===== src/rtl/tlp_router_pkg.sv =====
// Shared constants and types for the TLP router: TUSER bit positions,
// BAR ID width, the routing state enum and the BAR map test.
package tlp_router_pkg;

    localparam int SOP0_BIT        = 64;
    localparam int EOP_LSB         = 76;
    localparam int DISCONTINUE_BIT = 96;

    localparam int BAR_ID_W = 3;
    localparam int DATA_W   = 512;
    localparam int KEEP_W   = 16;

    typedef enum logic [1:0] {
        IDLE = 2'd0,
        FWD  = 2'd1,
        DROP = 2'd2
    } state_t;

    // A BAR is mapped when it names an existing master port.
    function automatic logic bar_mapped(input logic [BAR_ID_W-1:0] bar,
                                        input int                  num_ports);
        return int'({29'd0, bar}) < num_ports;
    endfunction

endpackage


===== src/rtl/axis_pipe_reg.sv =====
// Single-entry valid/ready register slice carrying data, user, keep,
// last and a destination index. Accepts a new beat in the same cycle the
// held one drains, so it sustains one beat per cycle.
module axis_pipe_reg #(
    parameter int DATA_W = 512,
    parameter int USER_W = 161,
    parameter int KEEP_W = 16,
    parameter int DEST_W = 3
) (
    input  logic              i_clk,
    input  logic              i_rst_n,
    input  logic              i_valid,
    output logic              o_ready,
    input  logic [DATA_W-1:0] i_data,
    input  logic [USER_W-1:0] i_user,
    input  logic [KEEP_W-1:0] i_keep,
    input  logic              i_last,
    input  logic [DEST_W-1:0] i_dest,
    output logic              o_valid,
    input  logic              i_ready,
    output logic [DATA_W-1:0] o_data,
    output logic [USER_W-1:0] o_user,
    output logic [KEEP_W-1:0] o_keep,
    output logic              o_last,
    output logic [DEST_W-1:0] o_dest
);

    logic              r_valid;
    logic [DATA_W-1:0] r_data;
    logic [USER_W-1:0] r_user;
    logic [KEEP_W-1:0] r_keep;
    logic              r_last;
    logic [DEST_W-1:0] r_dest;

    assign o_ready = !r_valid || i_ready;

    // Load on upstream handshake; payload holds while downstream stalls.
    always_ff @(posedge i_clk or negedge i_rst_n) begin
        if (!i_rst_n) begin
            r_valid <= 1'b0;
            r_data  <= '0;
            r_user  <= '0;
            r_keep  <= '0;
            r_last  <= 1'b0;
            r_dest  <= '0;
        end else if (o_ready) begin
            r_valid <= i_valid;
            if (i_valid) begin
                r_data <= i_data;
                r_user <= i_user;
                r_keep <= i_keep;
                r_last <= i_last;
                r_dest <= i_dest;
            end
        end
    end

    assign o_valid = r_valid;
    assign o_data  = r_data;
    assign o_user  = r_user;
    assign o_keep  = r_keep;
    assign o_last  = r_last;
    assign o_dest  = r_dest;

endmodule


===== src/rtl/axi4_tlp_router.sv =====
// Ingress demux of the AXI4 switch. Decodes the BAR ID on the first beat
// of each TLP, locks the packet to one master port and forwards it through
// a single register slice; packets with an unmapped BAR are consumed and
// counted.
//
// state | meaning
// IDLE  | waiting for a first beat; decodes BAR
// FWD   | forwarding continuation beats to r_dest
// DROP  | discarding continuation beats of an unmapped packet
module axi4_tlp_router
    import tlp_router_pkg::*;
#(
    parameter int AXI_TUSER_L = 161,
    parameter int NUM_PORTS   = 4,
    parameter int BAR_ID_LSB  = 112
) (
    input  logic                   ACLK,
    input  logic                   ARESETN,
    input  logic [AXI_TUSER_L-1:0] S_AXIS_TUSER,
    input  logic [DATA_W-1:0]      S_AXIS_TDATA,
    input  logic [KEEP_W-1:0]      S_AXIS_TKEEP,
    input  logic                   S_AXIS_TLAST,
    input  logic                   S_AXIS_TVALID,
    output logic                   S_AXIS_TREADY,
    output logic [AXI_TUSER_L-1:0] M_AXIS_TUSER,
    output logic [DATA_W-1:0]      M_AXIS_TDATA,
    output logic [KEEP_W-1:0]      M_AXIS_TKEEP,
    output logic                   M_AXIS_TLAST,
    output logic [NUM_PORTS-1:0]   M_AXIS_TVALID,
    input  logic [NUM_PORTS-1:0]   M_AXIS_TREADY,
    output logic [31:0]            drop_count,
    output logic                   error_sop_midpacket
);

    state_t              r_state;
    logic [BAR_ID_W-1:0] r_dest;
    logic [31:0]         r_drop_count;
    logic                r_err;
    logic                r_rdy_en;

    logic [BAR_ID_W-1:0] w_bar;
    logic                w_mapped;
    logic                w_fwd_beat;
    logic                w_hs;
    logic                w_load;
    logic [BAR_ID_W-1:0] w_load_dest;
    logic                w_slice_ready;
    logic                w_out_valid;
    logic [BAR_ID_W-1:0] w_out_dest;
    logic                w_dest_ready;

    assign w_bar    = S_AXIS_TDATA[BAR_ID_LSB +: BAR_ID_W];
    assign w_mapped = bar_mapped(w_bar, NUM_PORTS);

    // Beats that go into the slice; everything else is consumed unconditionally.
    assign w_fwd_beat  = (r_state == FWD) || ((r_state == IDLE) && w_mapped);
    assign w_load_dest = (r_state == IDLE) ? w_bar : r_dest;

    // Ready is held low through reset and its first release edge.
    assign S_AXIS_TREADY = r_rdy_en && (w_fwd_beat ? w_slice_ready : 1'b1);
    assign w_hs          = S_AXIS_TVALID && S_AXIS_TREADY;
    assign w_load        = w_hs && w_fwd_beat;

    axis_pipe_reg #(
        .DATA_W (DATA_W),
        .USER_W (AXI_TUSER_L),
        .KEEP_W (KEEP_W),
        .DEST_W (BAR_ID_W)
    ) u_slice (
        .i_clk   (ACLK),
        .i_rst_n (ARESETN),
        .i_valid (w_load),
        .o_ready (w_slice_ready),
        .i_data  (S_AXIS_TDATA),
        .i_user  (S_AXIS_TUSER),
        .i_keep  (S_AXIS_TKEEP),
        .i_last  (S_AXIS_TLAST),
        .i_dest  (w_load_dest),
        .o_valid (w_out_valid),
        .i_ready (w_dest_ready),
        .o_data  (M_AXIS_TDATA),
        .o_user  (M_AXIS_TUSER),
        .o_keep  (M_AXIS_TKEEP),
        .o_last  (M_AXIS_TLAST),
        .o_dest  (w_out_dest)
    );

    // Select the ready of the port currently owning the slice.
    always_comb begin
        w_dest_ready = 1'b0;
        for (int i = 0; i < NUM_PORTS; i++) begin
            if (w_out_dest == BAR_ID_W'(i)) begin
                w_dest_ready = M_AXIS_TREADY[i];
            end
        end
    end

    // One-hot valid: only the slice's destination port sees the beat.
    always_comb begin
        M_AXIS_TVALID = '0;
        for (int i = 0; i < NUM_PORTS; i++) begin
            M_AXIS_TVALID[i] = w_out_valid && (w_out_dest == BAR_ID_W'(i));
        end
    end

    // Routing FSM, drop counter and mid-packet SOP pulse; advances on slave handshake.
    always_ff @(posedge ACLK or negedge ARESETN) begin
        if (!ARESETN) begin
            r_state      <= IDLE;
            r_dest       <= '0;
            r_drop_count <= '0;
            r_err        <= 1'b0;
            r_rdy_en     <= 1'b0;
        end else begin
            r_rdy_en <= 1'b1;
            r_err    <= w_hs && (r_state != IDLE) && S_AXIS_TUSER[SOP0_BIT];
            if (w_hs) begin
                case (r_state)
                    IDLE: begin
                        if (w_mapped) begin
                            r_dest <= w_bar;
                            if (!S_AXIS_TLAST) begin
                                r_state <= FWD;
                            end
                        end else begin
                            if (r_drop_count != 32'hFFFF_FFFF) begin
                                r_drop_count <= r_drop_count + 32'd1;
                            end
                            if (!S_AXIS_TLAST) begin
                                r_state <= DROP;
                            end
                        end
                    end
                    FWD: begin
                        if (S_AXIS_TLAST) begin
                            r_state <= IDLE;
                        end
                    end
                    DROP: begin
                        if (S_AXIS_TLAST) begin
                            r_state <= IDLE;
                        end
                    end
                    default: r_state <= IDLE;
                endcase
            end
        end
    end

    assign drop_count          = r_drop_count;
    assign error_sop_midpacket = r_err;

endmodule


===== config.mk =====
export PLATFORM = asap7
export DESIGN_NAME = axi4_tlp_router
export DESIGN_NICKNAME = d
export VERILOG_FILES = /design/src/rtl/tlp_router_pkg.sv /design/src/rtl/axis_pipe_reg.sv /design/src/rtl/axi4_tlp_router.sv
export SDC_FILE = /design/constraint.sdc
export NUM_CORES = 1
export LEC_CHECK = 0
export ABC_AREA = 1
export BUFFER_PORTS_ARGS = -buffer_cell BUFx4_ASAP7_75t_R
export CELL_PAD_IN_SITES_DETAIL_PLACEMENT = 1
export CELL_PAD_IN_SITES_GLOBAL_PLACEMENT = 1
export CORE_AREA = 1 1 47.9 48.1
export CORNER = TC
export CTS_CLUSTER_SIZE = 40
export DETAILED_ROUTE_END_ITERATION = 16
export DIE_AREA = 0 0 48.9 49.1
export PLACE_DENSITY_LB_ADDON = 0.1
export REMOVE_ABC_BUFFERS = 1
export SLEW_MARGIN = 20
export SYNTH_ARGS = -nofsm -noshare
export SYNTH_HDL_FRONTEND = slang
export SYNTH_SLANG_ARGS = --single-unit

===== constraint.sdc =====
# times in ps, capacitances in fF
create_clock -name ACLK -period 925 [get_ports ACLK]
set_input_delay 0 -clock ACLK [delete_from_list [all_inputs] [get_ports ACLK]]
set_output_delay 0 -clock ACLK [all_outputs]
set_load 1 [all_outputs]

== Word level (Yosys, flattened, before mapping) ==
Index checks and enable logic that the tools add are counted.

* Register bits after elaboration: 733
* Latch bits: 0
* Bits in writable memories: 0
* ROM bits: 0
* Output and inout bits: 728
* Word-level logic and storage cells: 54
* Memories kept: 0

* $add $sub $neg: 1
* $mul: 0
* Div/mod/pow operators: 0
* Magnitude comparators: 1
* Equality and inequality tests: 8
* Shifts and indexed selects: 0
* Mux-type cells: 11
* Bitwise operators: 1
* Reduce and logical (&&, ||, !) cells: 21

{| class="wikitable"
|+ Operators with widths
! operator !! number
|-
| 32-bit by 1-bit adder with 32-bit output (second input constant) || 1
|-
| 32-bit inequality test (second input constant) || 1
|-
| 1-bit logical AND || 10
|-
| 2-bit 2-to-1 mux || 4
|-
| 3-bit by 2-bit == test with 1-bit output (second input constant) || 2
|-
| 3-bit AND reduction || 2
|-
| 1-bit 2-to-1 mux || 5
|-
| 2-bit one-hot mux with 2 select lines || 1
|-
| 4-bit AND reduction || 1
|-
| 3-bit by 1-bit == test with 1-bit output (second input constant) || 1
|-
| 3-bit zero test || 1
|-
| 3-bit < comparator (second input constant) || 1
|-
| 3-bit 2-to-1 mux || 1
|-
| 2-bit by 1-bit == test with 1-bit output (second input constant) || 1
|-
| 2-bit == test (second input constant) || 1
|-
| 2-bit zero test || 1
|-
| 1-bit logical OR || 2
|-
| 2-bit by 1-bit inequality test with 1-bit output (second input constant) || 1
|-
| 2-bit inequality test (second input constant) || 1
|-
| 2-bit AND reduction || 1
|-
| 2-bit nonzero test || 1
|-
| 2-bit OR reduction || 1
|-
| 1-bit zero test || 1
|-
| 1-bit inverter || 1
|}

== Depth between registers and ports, before layout ==
Gate-level depths: netlist of run 1.

* Word-level depth: 11
* Mapped depth: 12
* Depth with buffers taken out: 10

== Cells and area by module ==
Synthesis of run 1 repeated with hierarchy kept, for this count alone.

* Cell total of the unflattened synthesis: 4002
* Area total of the unflattened synthesis: 555.644 um2

{| class="wikitable"
|+ By module, submodules not included
! module !! instances !! cells each !! area each (um2) !! sequential area each (um2)
|-
| axis_pipe_reg || 1 || 3704 || 516.132 || 263.082
|-
| axi4_tlp_router || 1 || 298 || 39.512 || 14.784
|}

== Worst setup path after synthesis of run 1 ==
OpenSTA, ideal clock, no wires.

* Path kind: reg-to-reg
* Start point: register r_drop_count[1], in the netlist drop_count[1]
* End point: register r_drop_count[20], in the netlist drop_count[20]
* Setup time: 28.6 ps
* Arrival time: 310.8 ps
* Setup slack: 585.6 ps
* Cell stages (with the launch flop): 11
* Path buffers: 2
* Period minus slack after synthesis: 339.4 ps
* Path through: DFFASRHQNx1 -> NOR2x1 -> NAND2x2 -> NOR3x1 -> NAND3x1 -> NOR2x1 -> AOI21x1 -> BUFx3 -> BUFx4f -> NAND2x1 -> OAI21x1

* Cells in the longest elaborated chain, start to end: 2

{| class="wikitable"
|+ RTL lines
! item !! RTL line !! text
|-
| from (decl) || axi4_tlp_router.sv:37 || <nowiki>logic [31:0] r_drop_count;</nowiki>
|-
| from (signal assigned) || axi4_tlp_router.sv:127 || <nowiki>r_drop_count <= r_drop_count + 32'd1;</nowiki>
|-
| branches (longest 2 deep; another with 32-bit by 1-bit adder with 32-bit output) || -- ||
|}

Parallel ways; which one is timed is not known.
A chain may end at the register's enable or synchronous reset.

== Worst setup path after layout of run 1 ==
* Start point: register u_slice.r_dest[2], in the netlist u_slice.o_dest[2]
* End point: register u_slice.r_data[9], in the netlist u_slice.o_data[9]

* Cells in the longest elaborated chain, start to end: 11

{| class="wikitable"
|+ RTL lines
! item !! RTL line !! text
|-
| from (decl) || axis_pipe_reg.sv:33 || <nowiki>logic [DEST_W-1:0] r_dest;</nowiki>
|-
| from (signal assigned) || axis_pipe_reg.sv:53 || <nowiki>r_dest <= i_dest;</nowiki>
|-
| 3-bit zero test || axi4_tlp_router.sv:92 || <nowiki>if (w_out_dest == BAR_ID_W'(i)) begin</nowiki>
|-
| 1-bit 2-to-1 mux (3 in series) || axi4_tlp_router.sv:92 ||
|-
| 1-bit 2-to-1 mux (*) || axi4_tlp_router.sv:92 ||
|-
| 1-bit logical OR (*) || axis_pipe_reg.sv:35 || <nowiki>assign o_ready = !r_valid || i_ready;</nowiki>
|-
| 1-bit 2-to-1 mux || axi4_tlp_router.sv:60 || <nowiki>assign S_AXIS_TREADY = r_rdy_en && (w_fwd_beat ? w_slice_ready : 1'b1);</nowiki>
|-
| 1-bit logical AND || axi4_tlp_router.sv:60 ||
|-
| 1-bit logical AND || axi4_tlp_router.sv:61 || <nowiki>assign w_hs = S_AXIS_TVALID && S_AXIS_TREADY;</nowiki>
|-
| 1-bit logical AND || axi4_tlp_router.sv:62 || <nowiki>assign w_load = w_hs && w_fwd_beat;</nowiki>
|-
| 2-bit AND reduction (no line) (*) || -- ||
|-
| to (signal assigned) || axis_pipe_reg.sv:49 || <nowiki>r_data <= i_data;</nowiki>
|-
| to (decl) || axis_pipe_reg.sv:29 || <nowiki>logic [DATA_W-1:0] r_data;</nowiki>
|}

Every way passes the cells marked *; elsewhere a longest branch is shown, timed or not.

==> results of run 1 <==
## timing repair
item,4_1_cts,5_1_grt
setup buffers,0,0
setup endpoints to repair,0,0
endpoints found under the hold margin,846,698
hold buffers,1305,1567
## routing by layer
layer  global-route usage  vias up
M1                      -    20990
M2                 0.2106    30170
M3                 0.1935     2716
M4                0.07520      917
M5                0.06217       10
M6                      0        2
M7                      0        -
## where the power goes
group          total [mW]  switching [mW]  internal (mW)
Sequential           1.73           0.157           1.57
Clock                1.00           0.380          0.623
Combinational        3.82            1.88           1.94
Total                6.55            2.41           4.13
## stage by stage
step | setup slack, ps | hold slack (ps) | util | cells | instance area [um2]
floorplan | -2705 | -21.16 | - | 4519 | 603.4
CTS | 392.7 | -81.77 | 0.4039 | 7817 | 889.5
global placement | 420.0 | 11.63 | 0.3486 | 6424 | 767.6
finish | 326.9 | -1.045 | 0.4590 | 9400 | 1011
global route | 298.4 | -9.073 | 0.4590 | 9400 | 1011
detailed placement | 413.2 | 12.18 | 0.3486 | 6424 | 767.6
## cell usage after synthesis
cell	n	share of area
NAND2x1_ASAP7_75t_R	852	0.12
INVx1_ASAP7_75t_R	745	0.054
OAI21x1_ASAP7_75t_R	735	0.14
DFFASRHQNx1_ASAP7_75t_R	733	0.46
NAND2x2_ASAP7_75t_R	589	0.14
BUFx2_ASAP7_75t_R	98	0.012
BUFx12f_ASAP7_75t_R	67	0.029
BUFx3_ASAP7_75t_R	58	0.0084
NOR2x1_ASAP7_75t_R	34	0.0049
XOR2x2_ASAP7_75t_R	21	0.0056
AND3x1_ASAP7_75t_R	14	0.0020
AOI21x1_ASAP7_75t_R	12	0.0023
NAND3x1_ASAP7_75t_R	11	0.0029
AND2x2_ASAP7_75t_R	10	0.0015
AO21x1_ASAP7_75t_R	9	0.0013
AND4x1_ASAP7_75t_R	6	0.0010
BUFx4_ASAP7_75t_R	5	0.00085
BUFx6f_ASAP7_75t_R	5	0.0012
NOR2x2_ASAP7_75t_R	3	0.00073
BUFx4f_ASAP7_75t_R	2	0.00039
BUFx5_ASAP7_75t_R	2	0.00039
INVx3_ASAP7_75t_R	2	0.00024
NOR3x1_ASAP7_75t_R	2	0.00053
OA21x2_ASAP7_75t_R	2	0.00034
OR3x1_ASAP7_75t_R	2	0.00029
INVx2_ASAP7_75t_R	1	0.000097
NAND3x2_ASAP7_75t_R	1	0.00048
OR2x2_ASAP7_75t_R	1	0.00015
TIEHIx1_ASAP7_75t_R	1	0.000073
## layout make-up
| type | count | area, um2 |
|---|---|---|
| Clock buffer | 79 | 25.97 |
| Clock inverter | 9 | 0.6853 |
| Fill cell | 15390 | 1191 |
| Inverter | 748 | 32.83 |
| Multi-Input combinational cell | 2304 | 260.7 |
| Sequential cell | 733 | 277.9 |
| Tap cell | 436 | 12.71 |
| Tie cell | 734 | 32.11 |
| Timing Repair Buffer | 4357 | 367.9 |
## sequential cells by signal, summed over array words and instances, names as in the netlist
name                 flops
error_sop_midpacket      1
drop_count              32
u_slice.o_keep          16
u_slice.o_valid          1
r_rdy_en                 1
u_slice.o_last           1
u_slice.o_data         512
u_slice.o_user         161
r_state                  2
u_slice.o_dest           3
r_dest                   3
## worst min path at each step
| stage | to | slack [ps] |
|---|---|---|
| 2_1_floorplan | drop_count[0] | -21 |
| 5_1_grt | u_slice.o_data[14] | -9 |
| 4_1_cts | u_slice.o_data[222] | -82 |
| 6_report | u_slice.o_data[97] | -1 |
| 3_5_place_dp | u_slice.o_data[24] | 12 |
| 3_3_place_gp | u_slice.o_data[24] | 12 |
## worst max-delay path, stage by stage, from the launching register on
cell                     delay [ps]
DFFASRHQNx1_ASAP7_75t_R          84
NAND2x2_ASAP7_75t_R              31
NOR2x1_ASAP7_75t_R               17
AOI21x1_ASAP7_75t_R              14
BUFx2_ASAP7_75t_R                21
NAND2x1_ASAP7_75t_R               7
BUFx2_ASAP7_75t_R                19
NOR2x1_ASAP7_75t_R               14
AOI21x1_ASAP7_75t_R              21
NAND2x2_ASAP7_75t_R              73
BUFx10_ASAP7_75t_R               57
BUFx24_ASAP7_75t_R               44
BUFx24_ASAP7_75t_R               37
OAI21x1_ASAP7_75t_R              30
NAND2x2_ASAP7_75t_R              18
BUFx2_ASAP7_75t_R                20
## logic make-up after synthesis
family                    after synthesis  share of synthesized area
AOI/OAI and AO/OA                     758                     0.1462
xor gates and xnor gates               21                   0.005587
buffers and inverters                 985                     0.1067
DFF                                   733                     0.4609
other                                   1                 0.00007255
and+or+nand+nor                      1525                     0.2806
==> summary.txt, run 1 <==
Layout
  – Most common library cell in the layout ignoring fill and taps: BUFx2_ASAP7_75t_R
  – Synthesis-to-finish area growth: 67.65%
  – Net count of the finished layout: between 9000 and 10000
  – Ratio of cells with drive above 1 in the final layout: 0.5664
  – Antenna Diode Count: 0
  – Commonest cells after routing, fill and taps aside: 2876 x BUFx2_ASAP7_75t_R, 1423 x BUFx4_ASAP7_75t_R, 852 x NAND2x1_ASAP7_75t_R

Clock network
  – Max Root-Sink Buffers: 3
  – Clock Root Buffer: BUFx16f_ASAP7_75t_R
  – Number of buffers added by the clock tree synthesis step: 48
  – Clock transition at path regs: between 15 and 20 ps
  – CTS H-tree depth: 2
  – CTS tree: done
  – Sink count of the clock tree: approximately 730
  – Clock latency on the worst-skew pair: approximately 94 ps

Worst setup path
  – Reg-to-Reg End: u_slice.o_data[9]
  – End of the critical path: u_slice.o_data[9]
  – Reg-to-reg slack, setup: between 300 and 400 ps
  – Capturing element type of the critical path: register
  – Worst setup SP type: register
  – Crit path required time: about 1000 ps
  – Beginning of the critical path: u_slice.o_dest[2]
  – FF-to-FF Start: u_slice.o_dest[2]
  – Biggest fanout along the worst timing path: 55
  – Classification of the worst setup path: register to register
  – Path depth of the worst reg2reg path: 15
  – Critical path arrival: 669 ps

Power and ir drop
  – Power per cell area: about 6500 nW/um2
  – Pleak: roughly 830 nW
  – Peak supply drop: 2.455 mV
  – Power after layout: roughly 6.5 mW

Status
  – Failing checks: hold timing
  – Run status: finished with violations

Min path
  – Count of cells along the worst hold path: 7
  – Type of the tightest min-delay check: input pin to register
  – Startpoint of the most critical hold path: S_AXIS_TDATA[97]

Place
  – Number of port buffers: approximately 1400
  – Placer's final routability congestion estimate: 0.5887
  – HPWL reported at the end of detailed placement: roughly 16000 um

Drt
  – Wire length the detailed router placed on M2: 7776 um
  – DR vias/cell: 5.831
  – Antenna violation net count after detailed routing: 0
  – M3 wire len: 10840 um
  – Number of design rule violations left after detail routing: 0
  – Count of routing violations after the opening detailed-route iteration: ~580
  – Total wire length after detailed routing: around 23000 um
  – First-pass iteration count of the detailed router: 4
  – Wirelength per Cell: between 2 and 2.5 um
  – Detailed-route via count: 54810
  – Detail Route M4 WL: 3000 um
  – Top routing layer in use: M7

Floorplanning
  – Ports: ~1400
  – DIE WIDTH: 48.90 um
  – Die height: between 40 and 50 um
  – Number of rows in the core area: roughly 170
  – Area of the core region: between 2000 and 2500 um2
  – Initial Utilization: 0.2738
  – Total Die Area: between 2000 and 2500 um2

Synthesis
  – Number of instances in the synthesized netlist: 4023
  – Number of synthesis warnings: 1
  – Sequential area share after synthesis: 0.4609
  – Number of synthesized register bits: about 730
  – Avg Inst Size Synth: 0.1499 um2
  – Cell area after synthesis: around 600 um2
  – Number of distinct library cell variants in the gate-level netlist after synthesis: 29

Run
  – Number of max-cap violations: 0

Global route
  – Remaining global-route overflow: 0
  – Pin count of the biggest net entering global routing: between 100 and 150
  – Total GRT Usage: 0.1083
  – Global-route wire length before repair: ~31000 um
  – Via count of the first global-routing pass: 46890

Timing
  – Worst Tran Pin Value: around 290 ps
  – RSZ-0062 raised after global routing: no
  – Final hold viol count: 11
  – Slew Viols, Final: 0
  – Number of setup violations in the final report: 0
  – Setup clock skew after layout: about 10 ps
  – Max transition margin: 0.09980
  – Tightest hold margin: -1.045 ps
  – Final critical delay including setup and external delays: 598.1 ps
  – Fraction of the cycle the final worst path needs: 0.6466
  – Max Fclk: 1672 MHz
  – Total negative slack: 0 ps
Note: power is estimated with default switching activity, not from simulation.
==> inputs of run 2 (changes only) <==
- ABC_AREA: 1 -> 0
- CORE_AREA: 1 1 47.9 48.1 -> 1 1 48.3 48.5
- DIE_AREA: 0 0 48.9 49.1 -> 0 0 49.3 49.5
- clock period: 925 -> 620 ps (I/O delays scaled with it)
==> run 2 against run 1 <==
  * The run still ends with hold timing unresolved
  * Core utilization shrank 7.7 points
  * Power is 17% higher
  * Sequential share of layout area rose by 5.1 points
  * Setup slack worse by 200 ps
  * Final cell count shrank 13%
  * Critical path depth down 4
  * Critical path type unchanged
  * Largest cell class unchanged
  * Largest power group unchanged
  * Clock skew rose by 0.21 ps
  * Synthesized cell count down 22%
==> summary.txt, run 2 <==
Timing
  – Final critical delay including setup and external delays: 496.8 ps (was 598.1 ps)
  – Fraction of the cycle the final worst path needs: 0.8014 (was 0.6466)
  – Tightest hold margin: -46.48 ps (was -1.045 ps)
  – Max Fclk: 2013 MHz (was 1672 MHz)
  – Post-route setup slack: 123.2 ps (was 326.9 ps)
  – Number of setup violations in the final report: 0 (unchanged)
  – Slew Viols, Final: 0 (unchanged)
  – Final hold viol count: 74 (was 11)
  – Setup clock skew after layout: 10.22 ps (was 10.00 ps)
  – RSZ-0062 raised after global routing: no (unchanged)
  – Max transition margin: 0.2735 (was 0.09980)
  – Worst Tran Pin Value: 232.5 ps (was 288.1 ps)

Global route
  – Via count of the first global-routing pass: 39500 (was 46890)
  – Remaining global-route overflow: 0 (unchanged)
  – Pin count of the biggest net entering global routing: 130 (was 129)
  – Total GRT Usage: 0.09645 (was 0.1083)
  – Global-route wire length before repair: 27610 um (was 31100 um)

Min path
  – Type of the tightest min-delay check: input pin to register (unchanged)
  – Startpoint of the most critical hold path: S_AXIS_TDATA[315] (was S_AXIS_TDATA[97])

Synthesis
  – Number of instances in the synthesized netlist: 3138 (was 4023)
  – Cell area after synthesis: 456.7 um2 (was 602.9 um2)
  – Area share of the largest cell type after synthesis: 0.6084 (was 0.4609)
  – Avg Inst Size Synth: 0.1455 um2 (was 0.1499 um2)
  – Sequential area share after synthesis: 0.6084 (was 0.4609)
  – Biggest area consumer among synthesized cells: DFFASRHQNx1_ASAP7_75t_R (unchanged)
  – Simple-gate portion of the synthesized area: 0.1487 (was 0.2806)
  – Combinational family with the most area after synthesis: simple AND/OR/NAND/NOR gates (unchanged)
  – Synth area leaders: DFFASRHQNx1_ASAP7_75t_R 61%, AND2x2_ASAP7_75t_R 13%, AO21x1_ASAP7_75t_R 13% (was DFFASRHQNx1_ASAP7_75t_R 46%, NAND2x2_ASAP7_75t_R 14%, OAI21x1_ASAP7_75t_R 14%)
  – Fraction of the mapped netlist area in compound gates: 0.1402 (was 0.1462)
  – Adder-cell area share of the yosys netlist: 0 (unchanged)
  – Number of synthesized register bits: 733 (unchanged)
  – Number of distinct library cell variants in the gate-level netlist after synthesis: 23 (was 29)
  – Leading cell types by count after synthesis: 736 x INVx1_ASAP7_75t_R, 733 x DFFASRHQNx1_ASAP7_75t_R, 697 x AND2x2_ASAP7_75t_R, 691 x AO21x1_ASAP7_75t_R, 154 x BUFx2_ASAP7_75t_R (was 852 x NAND2x1_ASAP7_75t_R, 745 x INVx1_ASAP7_75t_R, 735 x OAI21x1_ASAP7_75t_R, 733 x DFFASRHQNx1_ASAP7_75t_R, 589 x NAND2x2_ASAP7_75t_R)
  – Parity-gate share of the synthesized area counting xor and xnor cells: 0.007247 (was 0.005587)
  – Flip-flop cell with the highest count after synthesis: DFFASRHQNx1_ASAP7_75t_R (unchanged)
  – Async set or reset register ratio after synthesis: 1.000 (unchanged)
  – Number of synthesis warnings: 1 (unchanged)
  – Most numerous cell in the Yosys netlist: INVx1_ASAP7_75t_R (was NAND2x1_ASAP7_75t_R)

Clock network
  – Max Root-Sink Buffers: 3 (unchanged)
  – CTS H-tree depth: 2 (unchanged)
  – Post-CTS setup repair buffer count: 0 (unchanged)
  – Sink count of the clock tree: 733 (unchanged)
  – Clock Root Buffer: BUFx16f_ASAP7_75t_R (unchanged)
  – CTS tree: done (unchanged)
  – Clock latency on the worst-skew pair: 92 ps (was 94 ps)
  – Clock transition at path regs: 16 ps (was 20 ps)
  – Number of buffers added by the clock tree synthesis step: 48 (unchanged)

Worst setup path
  – Crit path required time: 706 ps (was 996 ps)
  – Biggest fanout along the worst timing path: 66 (was 55)
  – Worst setup SP type: register (unchanged)
  – Capturing element type of the critical path: register (unchanged)
  – Critical path arrival: 583 ps (was 669 ps)
  – Classification of the worst setup path: register to register (unchanged)
  – FF-to-FF Start: u_slice.o_dest[1] (was u_slice.o_dest[2])
  – Beginning of the critical path: u_slice.o_dest[1] (was u_slice.o_dest[2])

Drt
  – DR vias/cell: 5.635 (was 5.831)
  – Total wire length after detailed routing: 21030 um (was 23200 um)
  – Antenna violation net count after detailed routing: 0 (unchanged)
  – Detailed-route via count: 46310 (was 54810)
  – Number of design rule violations left after detail routing: 0 (unchanged)
  – First-pass iteration count of the detailed router: 4 (unchanged)
  – Count of routing violations after the opening detailed-route iteration: 706 (was 576)
  – Wirelength per Cell: 2.559 um (was 2.468 um)

Layout
  – Most common library cell in the layout ignoring fill and taps: BUFx2_ASAP7_75t_R (unchanged)
  – Commonest cells after routing, fill and taps aside: 2526 x BUFx2_ASAP7_75t_R, 1423 x BUFx4_ASAP7_75t_R, 736 x INVx1_ASAP7_75t_R (was 2876 x BUFx2_ASAP7_75t_R, 1423 x BUFx4_ASAP7_75t_R, 852 x NAND2x1_ASAP7_75t_R)
  – Cell area after layout: 852.2 um2 (was 1011 um2)
  – Net count of the finished layout: 8445 (was 9623)
  – Ratio of cells with drive above 1 in the final layout: 0.6170 (was 0.5664)
  – Post-Route Utilization: 0.3817 (was 0.4590)
  – Synthesis-to-finish area growth: 86.59% (was 67.65%)
  – Antenna Diode Count: 0 (unchanged)
  – Max reg flops: 512 (unchanged)

Floorplanning
  – Total Die Area: 2440 um2 (was 2401 um2)
  – Ports: 1425 (unchanged)
  – Area of the core region: 2233 um2 (was 2202 um2)
  – Die height: 49.50 um (was 49.10 um)
  – Number of rows in the core area: 175 (was 174)
  – DIE WIDTH: 49.30 um (was 48.90 um)
  – Initial Utilization: 0.2046 (was 0.2738)

Power and ir drop
  – Power per cell area: 9022 nW/um2 (was 6477 nW/um2)
  – Peak supply drop: 3.193 mV (was 2.455 mV)
  – Power after layout: 7.688 mW (was 6.546 mW)
  – Pleak: 758.7 nW (was 831.8 nW)

Place
  – Placer's final routability congestion estimate: 0.5794 (was 0.5887)
  – Area after DPL: 640.8 um2 (was 767.6 um2)
  – HPWL reported at the end of detailed placement: 15240 um (was 16230 um)
  – Number of port buffers: 1424 (unchanged)
  – Pre-CTS setup slack: 189.7 ps (was 413.2 ps)

Status
  – Run status: finished with violations (unchanged)
  – Failing checks: hold timing (unchanged)

Run
  – Number of max-cap violations: 0 (unchanged)
==> run 2: routing by layer <==
metal,GRT usage,share of wire,wire [um],vias to the layer above
M7,0,0.00029,6,-
M6,0.0007772,0.00086,18,2
M5,0.05581,0.088,1847,12
M4,0.07027,0.13,2644,957
M3,0.1683,0.43,9102,2445
M2,0.1882,0.35,7407,25060
M1,-,-,-,17830
==> run 2: cell type report <==
class	instances	area, um2
clock buffer	76	24.35
tap	438	12.77
inverter	736	32.19
clock inverter	6	0.4666
tie	734	32.11
sequential	733	277.9
fill	14610	1380
timing repair buffer	3982	337.2
multi-input combinational	1513	135.2
==> run 2: power by group <==
group | internal (mW) | switching [mW]
Sequential | 2.21 | 0.190
Clock | 0.868 | 0.545
Combinational | 2.33 | 1.54
Total | 5.41 | 2.28
==> run 2: timing repair <==
action | in CTS | in global routing
hold endpoints to repair | 1203 | 418
endpoints found under the setup margin | 0 | 0
hold buffers | 1140 | 1373
==> run 2: path summary, 6_finish.rpt <==
| kind | end | slack [ps] | depth (start not counted) |
|---|---|---|---|
| setup / recovery | u_slice.o_data[101] | 123 | 11 |
| hold / removal | u_slice.o_data[315] | -46 | 3 |
| setup reg to reg | u_slice.o_data[101] | 123 | 11 |
| hold reg to reg | drop_count[31] | 60 | 1 |
| max in group asynchronous | u_slice.o_keep[13] | 458 | 7 |
| min in group asynchronous | u_slice.o_data[190] | 5 | 5 |
==> run 2: per-stage QoR <==
stage | cells | setup TNS, ps | hold WS (ps)
floorplan | 3716 | -956246 | -21.16
global placement | 5614 | 0 | 8.538
detailed placement | 5615 | 0 | 7.427
CTS | 6837 | 0 | -67.90
global route | 8218 | 0 | -56.41
finish | 8218 | 0 | -46.48
==> run 2: cells by family (layout without fill, tap and decap cells) <==
group | Yosys count | after routing
buffers and inverters | 891 | 4800
AND/OR/NAND/NOR | 771 | 771
flip-flops | 733 | 733
AO/OA/AOI/OAI | 722 | 722
XOR/XNOR | 20 | 20
other | 1 | 734
==> run 2: worst max-delay path, stage by stage, from the launching register on <==
cell and delay [ps]:
DFFASRHQNx1_ASAP7_75t_R 90, NAND2x1_ASAP7_75t_R 26, OA211x2_ASAP7_75t_R 31, OA21x2_ASAP7_75t_R 27
NOR3x1_ASAP7_75t_R 36, BUFx10_ASAP7_75t_R 42, BUFx24_ASAP7_75t_R 27, BUFx24_ASAP7_75t_R 55
AND2x2_ASAP7_75t_R 40, BUFx2_ASAP7_75t_R 19, AO21x1_ASAP7_75t_R 21, BUFx2_ASAP7_75t_R 19
==> inputs of run 3 (changes only) <==
- clock period: 620 -> 420 ps (I/O delays scaled with it)
==> run 3 against run 2 <==
  * The run still ends with hold timing unresolved
  * Clock power grew 55%
  * Flip-flop and latch count is the same
  * Global-route usage grew 0.068 points
  * Die area is the same
  * Sequential power grew 47%
  * Design area grew 0.32%
  * Routed wire length grew 0.63%
  * Power grew 49%
  * Critical endpoint is now u_slice.o_data[509]
  * Largest cell class unchanged
  * Largest power group unchanged
==> summary.txt, run 3 (synthesis gave the netlist of run 2 again) <==
Clock network
  – CTS H-tree depth: 2 (unchanged)
  – Max Root-Sink Buffers: 3 (unchanged)
  – Clock latency on the worst-skew pair: 94 ps (was 92 ps)
  – Sink count of the clock tree: 733 (unchanged)
  – Number of buffers added by the clock tree synthesis step: 48 (unchanged)
  – Clock transition at path regs: 16 ps (about the same)
  – Clock Root Buffer: BUFx16f_ASAP7_75t_R (unchanged)
  – CTS tree: done (unchanged)

Layout
  – Net count of the finished layout: 8481 (was 8445)
  – Cell area after layout: 854.9 um2 (was 852.2 um2)
  – Filler cell count in the final layout: 14650 (was 14610)
  – Ratio of cells with drive above 1 in the final layout: 0.6190 (was 0.6170)
  – Antenna Diode Count: 0 (unchanged)
  – Commonest cells after routing, fill and taps aside: 2530 x BUFx2_ASAP7_75t_R, 1423 x BUFx4_ASAP7_75t_R, 736 x INVx1_ASAP7_75t_R (was 2526 x BUFx2_ASAP7_75t_R, 1423 x BUFx4_ASAP7_75t_R, 736 x INVx1_ASAP7_75t_R)
  – Most common library cell in the layout ignoring fill and taps: BUFx2_ASAP7_75t_R (unchanged)
  – Synthesis-to-finish area growth: 87.19% (was 86.59%)
  – Max reg flops: 512 (unchanged)
  – Finished Layout Cells: 8260 (was 8218)

Power and ir drop
  – Sequential cell fraction of total power: 0.309 (was 0.312)
  – Internal power consumption: 8.036 mW (was 5.409 mW)
  – Net load switching power: 3.400 mW (was 2.278 mW)
  – Power after layout: 11.44 mW (was 7.688 mW)
  – Power per cell area: 13380 nW/um2 (was 9022 nW/um2)
  – Pleak: 760.1 nW (was 758.7 nW)
  – Comb power frac: 0.500 (was 0.504)
  – Clock Power Share: 0.191 (was 0.184)
  – Sw frac: 0.2973 (was 0.2963)
  – Peak supply drop: 5.434 mV (was 3.193 mV)

Timing
  – Total negative slack: 0 ps (unchanged)
  – RSZ-0062 raised after global routing: yes (was no)
  – Final critical delay including setup and external delays: 415.7 ps (was 496.8 ps)
  – Slew Viols, Final: 0 (unchanged)
  – Setup clock skew after layout: 9.807 ps (was 10.22 ps)
  – Max transition margin: 0.2577 (was 0.2735)
  – Max Fclk: 2406 MHz (was 2013 MHz)
  – Final hold viol count: 72 (was 74)
  – Number of setup violations in the final report: 0 (unchanged)
  – Fraction of the cycle the final worst path needs: 0.9897 (was 0.8014)
  – Worst Tran Pin Value: 237.5 ps (was 232.5 ps)
  – Tightest hold margin: -48.58 ps (was -46.48 ps)

Worst setup path
  – Capturing element type of the critical path: register (unchanged)
  – Path depth of the worst reg2reg path: 11 (unchanged)
  – Classification of the worst setup path: register to register (unchanged)
  – FF-to-FF Start: u_slice.o_dest[1] (unchanged)
  – End of the critical path: u_slice.o_data[509] (was u_slice.o_data[101])
  – Reg-to-reg slack, setup: 4 ps (was 123 ps)
  – Biggest fanout along the worst timing path: 76 (was 66)
  – Crit path required time: 492 ps (was 706 ps)
  – Reg-to-Reg End: u_slice.o_data[509] (was u_slice.o_data[101])
  – Worst setup SP type: register (unchanged)
  – Beginning of the critical path: u_slice.o_dest[1] (unchanged)
  – Critical path arrival: 487 ps (was 583 ps)

Floorplanning
  – Area of the core region: 2233 um2 (unchanged)
  – Total Die Area: 2440 um2 (unchanged)
  – Ports: 1425 (unchanged)
  – Number of rows in the core area: 175 (unchanged)
  – Initial Utilization: 0.2046 (unchanged)
  – DIE WIDTH: 49.30 um (unchanged)
  – Die height: 49.50 um (unchanged)

Place
  – Area after DPL: 643.5 um2 (was 640.8 um2)
  – Instance count after placement with tap cells included: 5643 (was 5615)
  – Number of port buffers: 1424 (unchanged)
  – Placer's final routability congestion estimate: 0.5792 (was 0.5794)
  – HPWL reported at the end of detailed placement: 15500 um (was 15240 um)

Drt
  – Number of design rule violations left after detail routing: 0 (unchanged)
  – Antenna violation net count after detailed routing: 0 (unchanged)
  – DR vias/cell: 5.655 (was 5.635)
  – Count of routing violations after the opening detailed-route iteration: 607 (was 706)
  – Wirelength per Cell: 2.562 um (was 2.559 um)
  – Detailed-route via count: 46710 (was 46310)
  – First-pass iteration count of the detailed router: 4 (unchanged)
  – Total wire length after detailed routing: 21160 um (was 21030 um)

Min path
  – Count of cells along the worst hold path: 3 (unchanged)
  – Type of the tightest min-delay check: input pin to register (unchanged)

Status
  – Failing checks: hold timing (unchanged)
  – Run status: finished with violations (unchanged)

Global route
  – Pin count of the biggest net entering global routing: 94 (was 130)
  – Via count of the first global-routing pass: 39870 (was 39500)
  – Total GRT Usage: 0.09714 (was 0.09645)
  – Remaining global-route overflow: 0 (unchanged)
  – Global-route wire length before repair: 27870 um (was 27610 um)

Run
  – Number of max-cap violations: 0 (unchanged)
-- run 3: changes by cell type in the layout (fill, tap and decap cells not counted), moves of 4 or more --
| cell | previous run | this run |
|---|---|---|
| BUFx3_ASAP7_75t_R | 15 | 37 |
| AND2x4_ASAP7_75t_R | 0 | 5 |
| BUFx2_ASAP7_75t_R | 2526 | 2530 |
| BUFx24_ASAP7_75t_R | 51 | 44 |
| BUFx6f_ASAP7_75t_R | 15 | 23 |
| BUFx10_ASAP7_75t_R | 13 | 21 |
| AND2x2_ASAP7_75t_R | 697 | 692 |
-- run 3: worst min-delay path by stage --
stage                                      to               from  slack (ps)
final                      u_slice.o_user[88]   S_AXIS_TUSER[88]         -49
after floorplan                 drop_count[0]            ARESETN         -21
after global placement          drop_count[8]            ARESETN           2
after detailed placement        drop_count[8]            ARESETN           5
after CTS                 u_slice.o_data[370]  S_AXIS_TDATA[370]         -69
after global routing       u_slice.o_user[81]   S_AXIS_TUSER[81]         -58
-- run 3: power by group through the flow --
stage	logic (mW)	clock network, mW	registers [mW]
2_1_floorplan	2.46	0	3.68
3_3_place_gp	4.43	0	3.57
3_5_place_dp	4.43	0	3.58
4_1_cts	5.04	2.23	3.54
5_1_grt	6.05	2.29	3.58
6_report	5.71	2.19	3.53
-- run 3: final cells by class --
class                           count  area [um2]  area share
Inverter                          736       32.19     0.03766
Tie cell                          734       32.11     0.03756
Multi-Input combinational cell   1513       135.5      0.1585
Timing Repair Buffer             4018       337.9      0.3953
Clock inverter                     13       1.225    0.001433
Sequential cell                   733       277.9      0.3250
Tap cell                          438       12.77     0.01494
Clock buffer                       75       25.30     0.02959
-- run 3: critical path, stage by stage, from the launching register on --
cell and delay [ps]:
DFFASRHQNx1_ASAP7_75t_R 55, BUFx3_ASAP7_75t_R 27, NAND2x1_ASAP7_75t_R 10, OA211x2_ASAP7_75t_R 37, OA21x2_ASAP7_75t_R 30, NOR3x1_ASAP7_75t_R 28
BUFx6f_ASAP7_75t_R 33, BUFx8_ASAP7_75t_R 45, AND2x2_ASAP7_75t_R 39, BUFx2_ASAP7_75t_R 18, AO21x1_ASAP7_75t_R 14, BUFx2_ASAP7_75t_R 18
-- run 3: metrics by stage --
step	util	hold WS (ps)	setup WS (ps)
after floorplan	-	-21.16	-1706
after global placement	0.2882	1.976	31.33
after detailed placement	0.2882	4.993	29.57
after CTS	0.3376	-69.29	7.147
after global routing	0.3829	-57.85	-5.550
final	0.3829	-48.58	4.317
-- run 3: timing repair --
action | in CTS | in global routing
setup buffers | 0 | 3
hold endpoints to repair | 977 | 421
hold buffers | 1147 | 1379
setup endpoints to repair | 0 | 186
-- run 3: metal layers --
layer	global-route usage	wire (um)	vias to the layer above
M6	0	0	0
M3	0.1654	9339	2441
M7	0	0	-
M5	0.06500	1826	12
M4	0.06736	2636	946
M1	-	-	17900
M2	0.1903	7355	25410
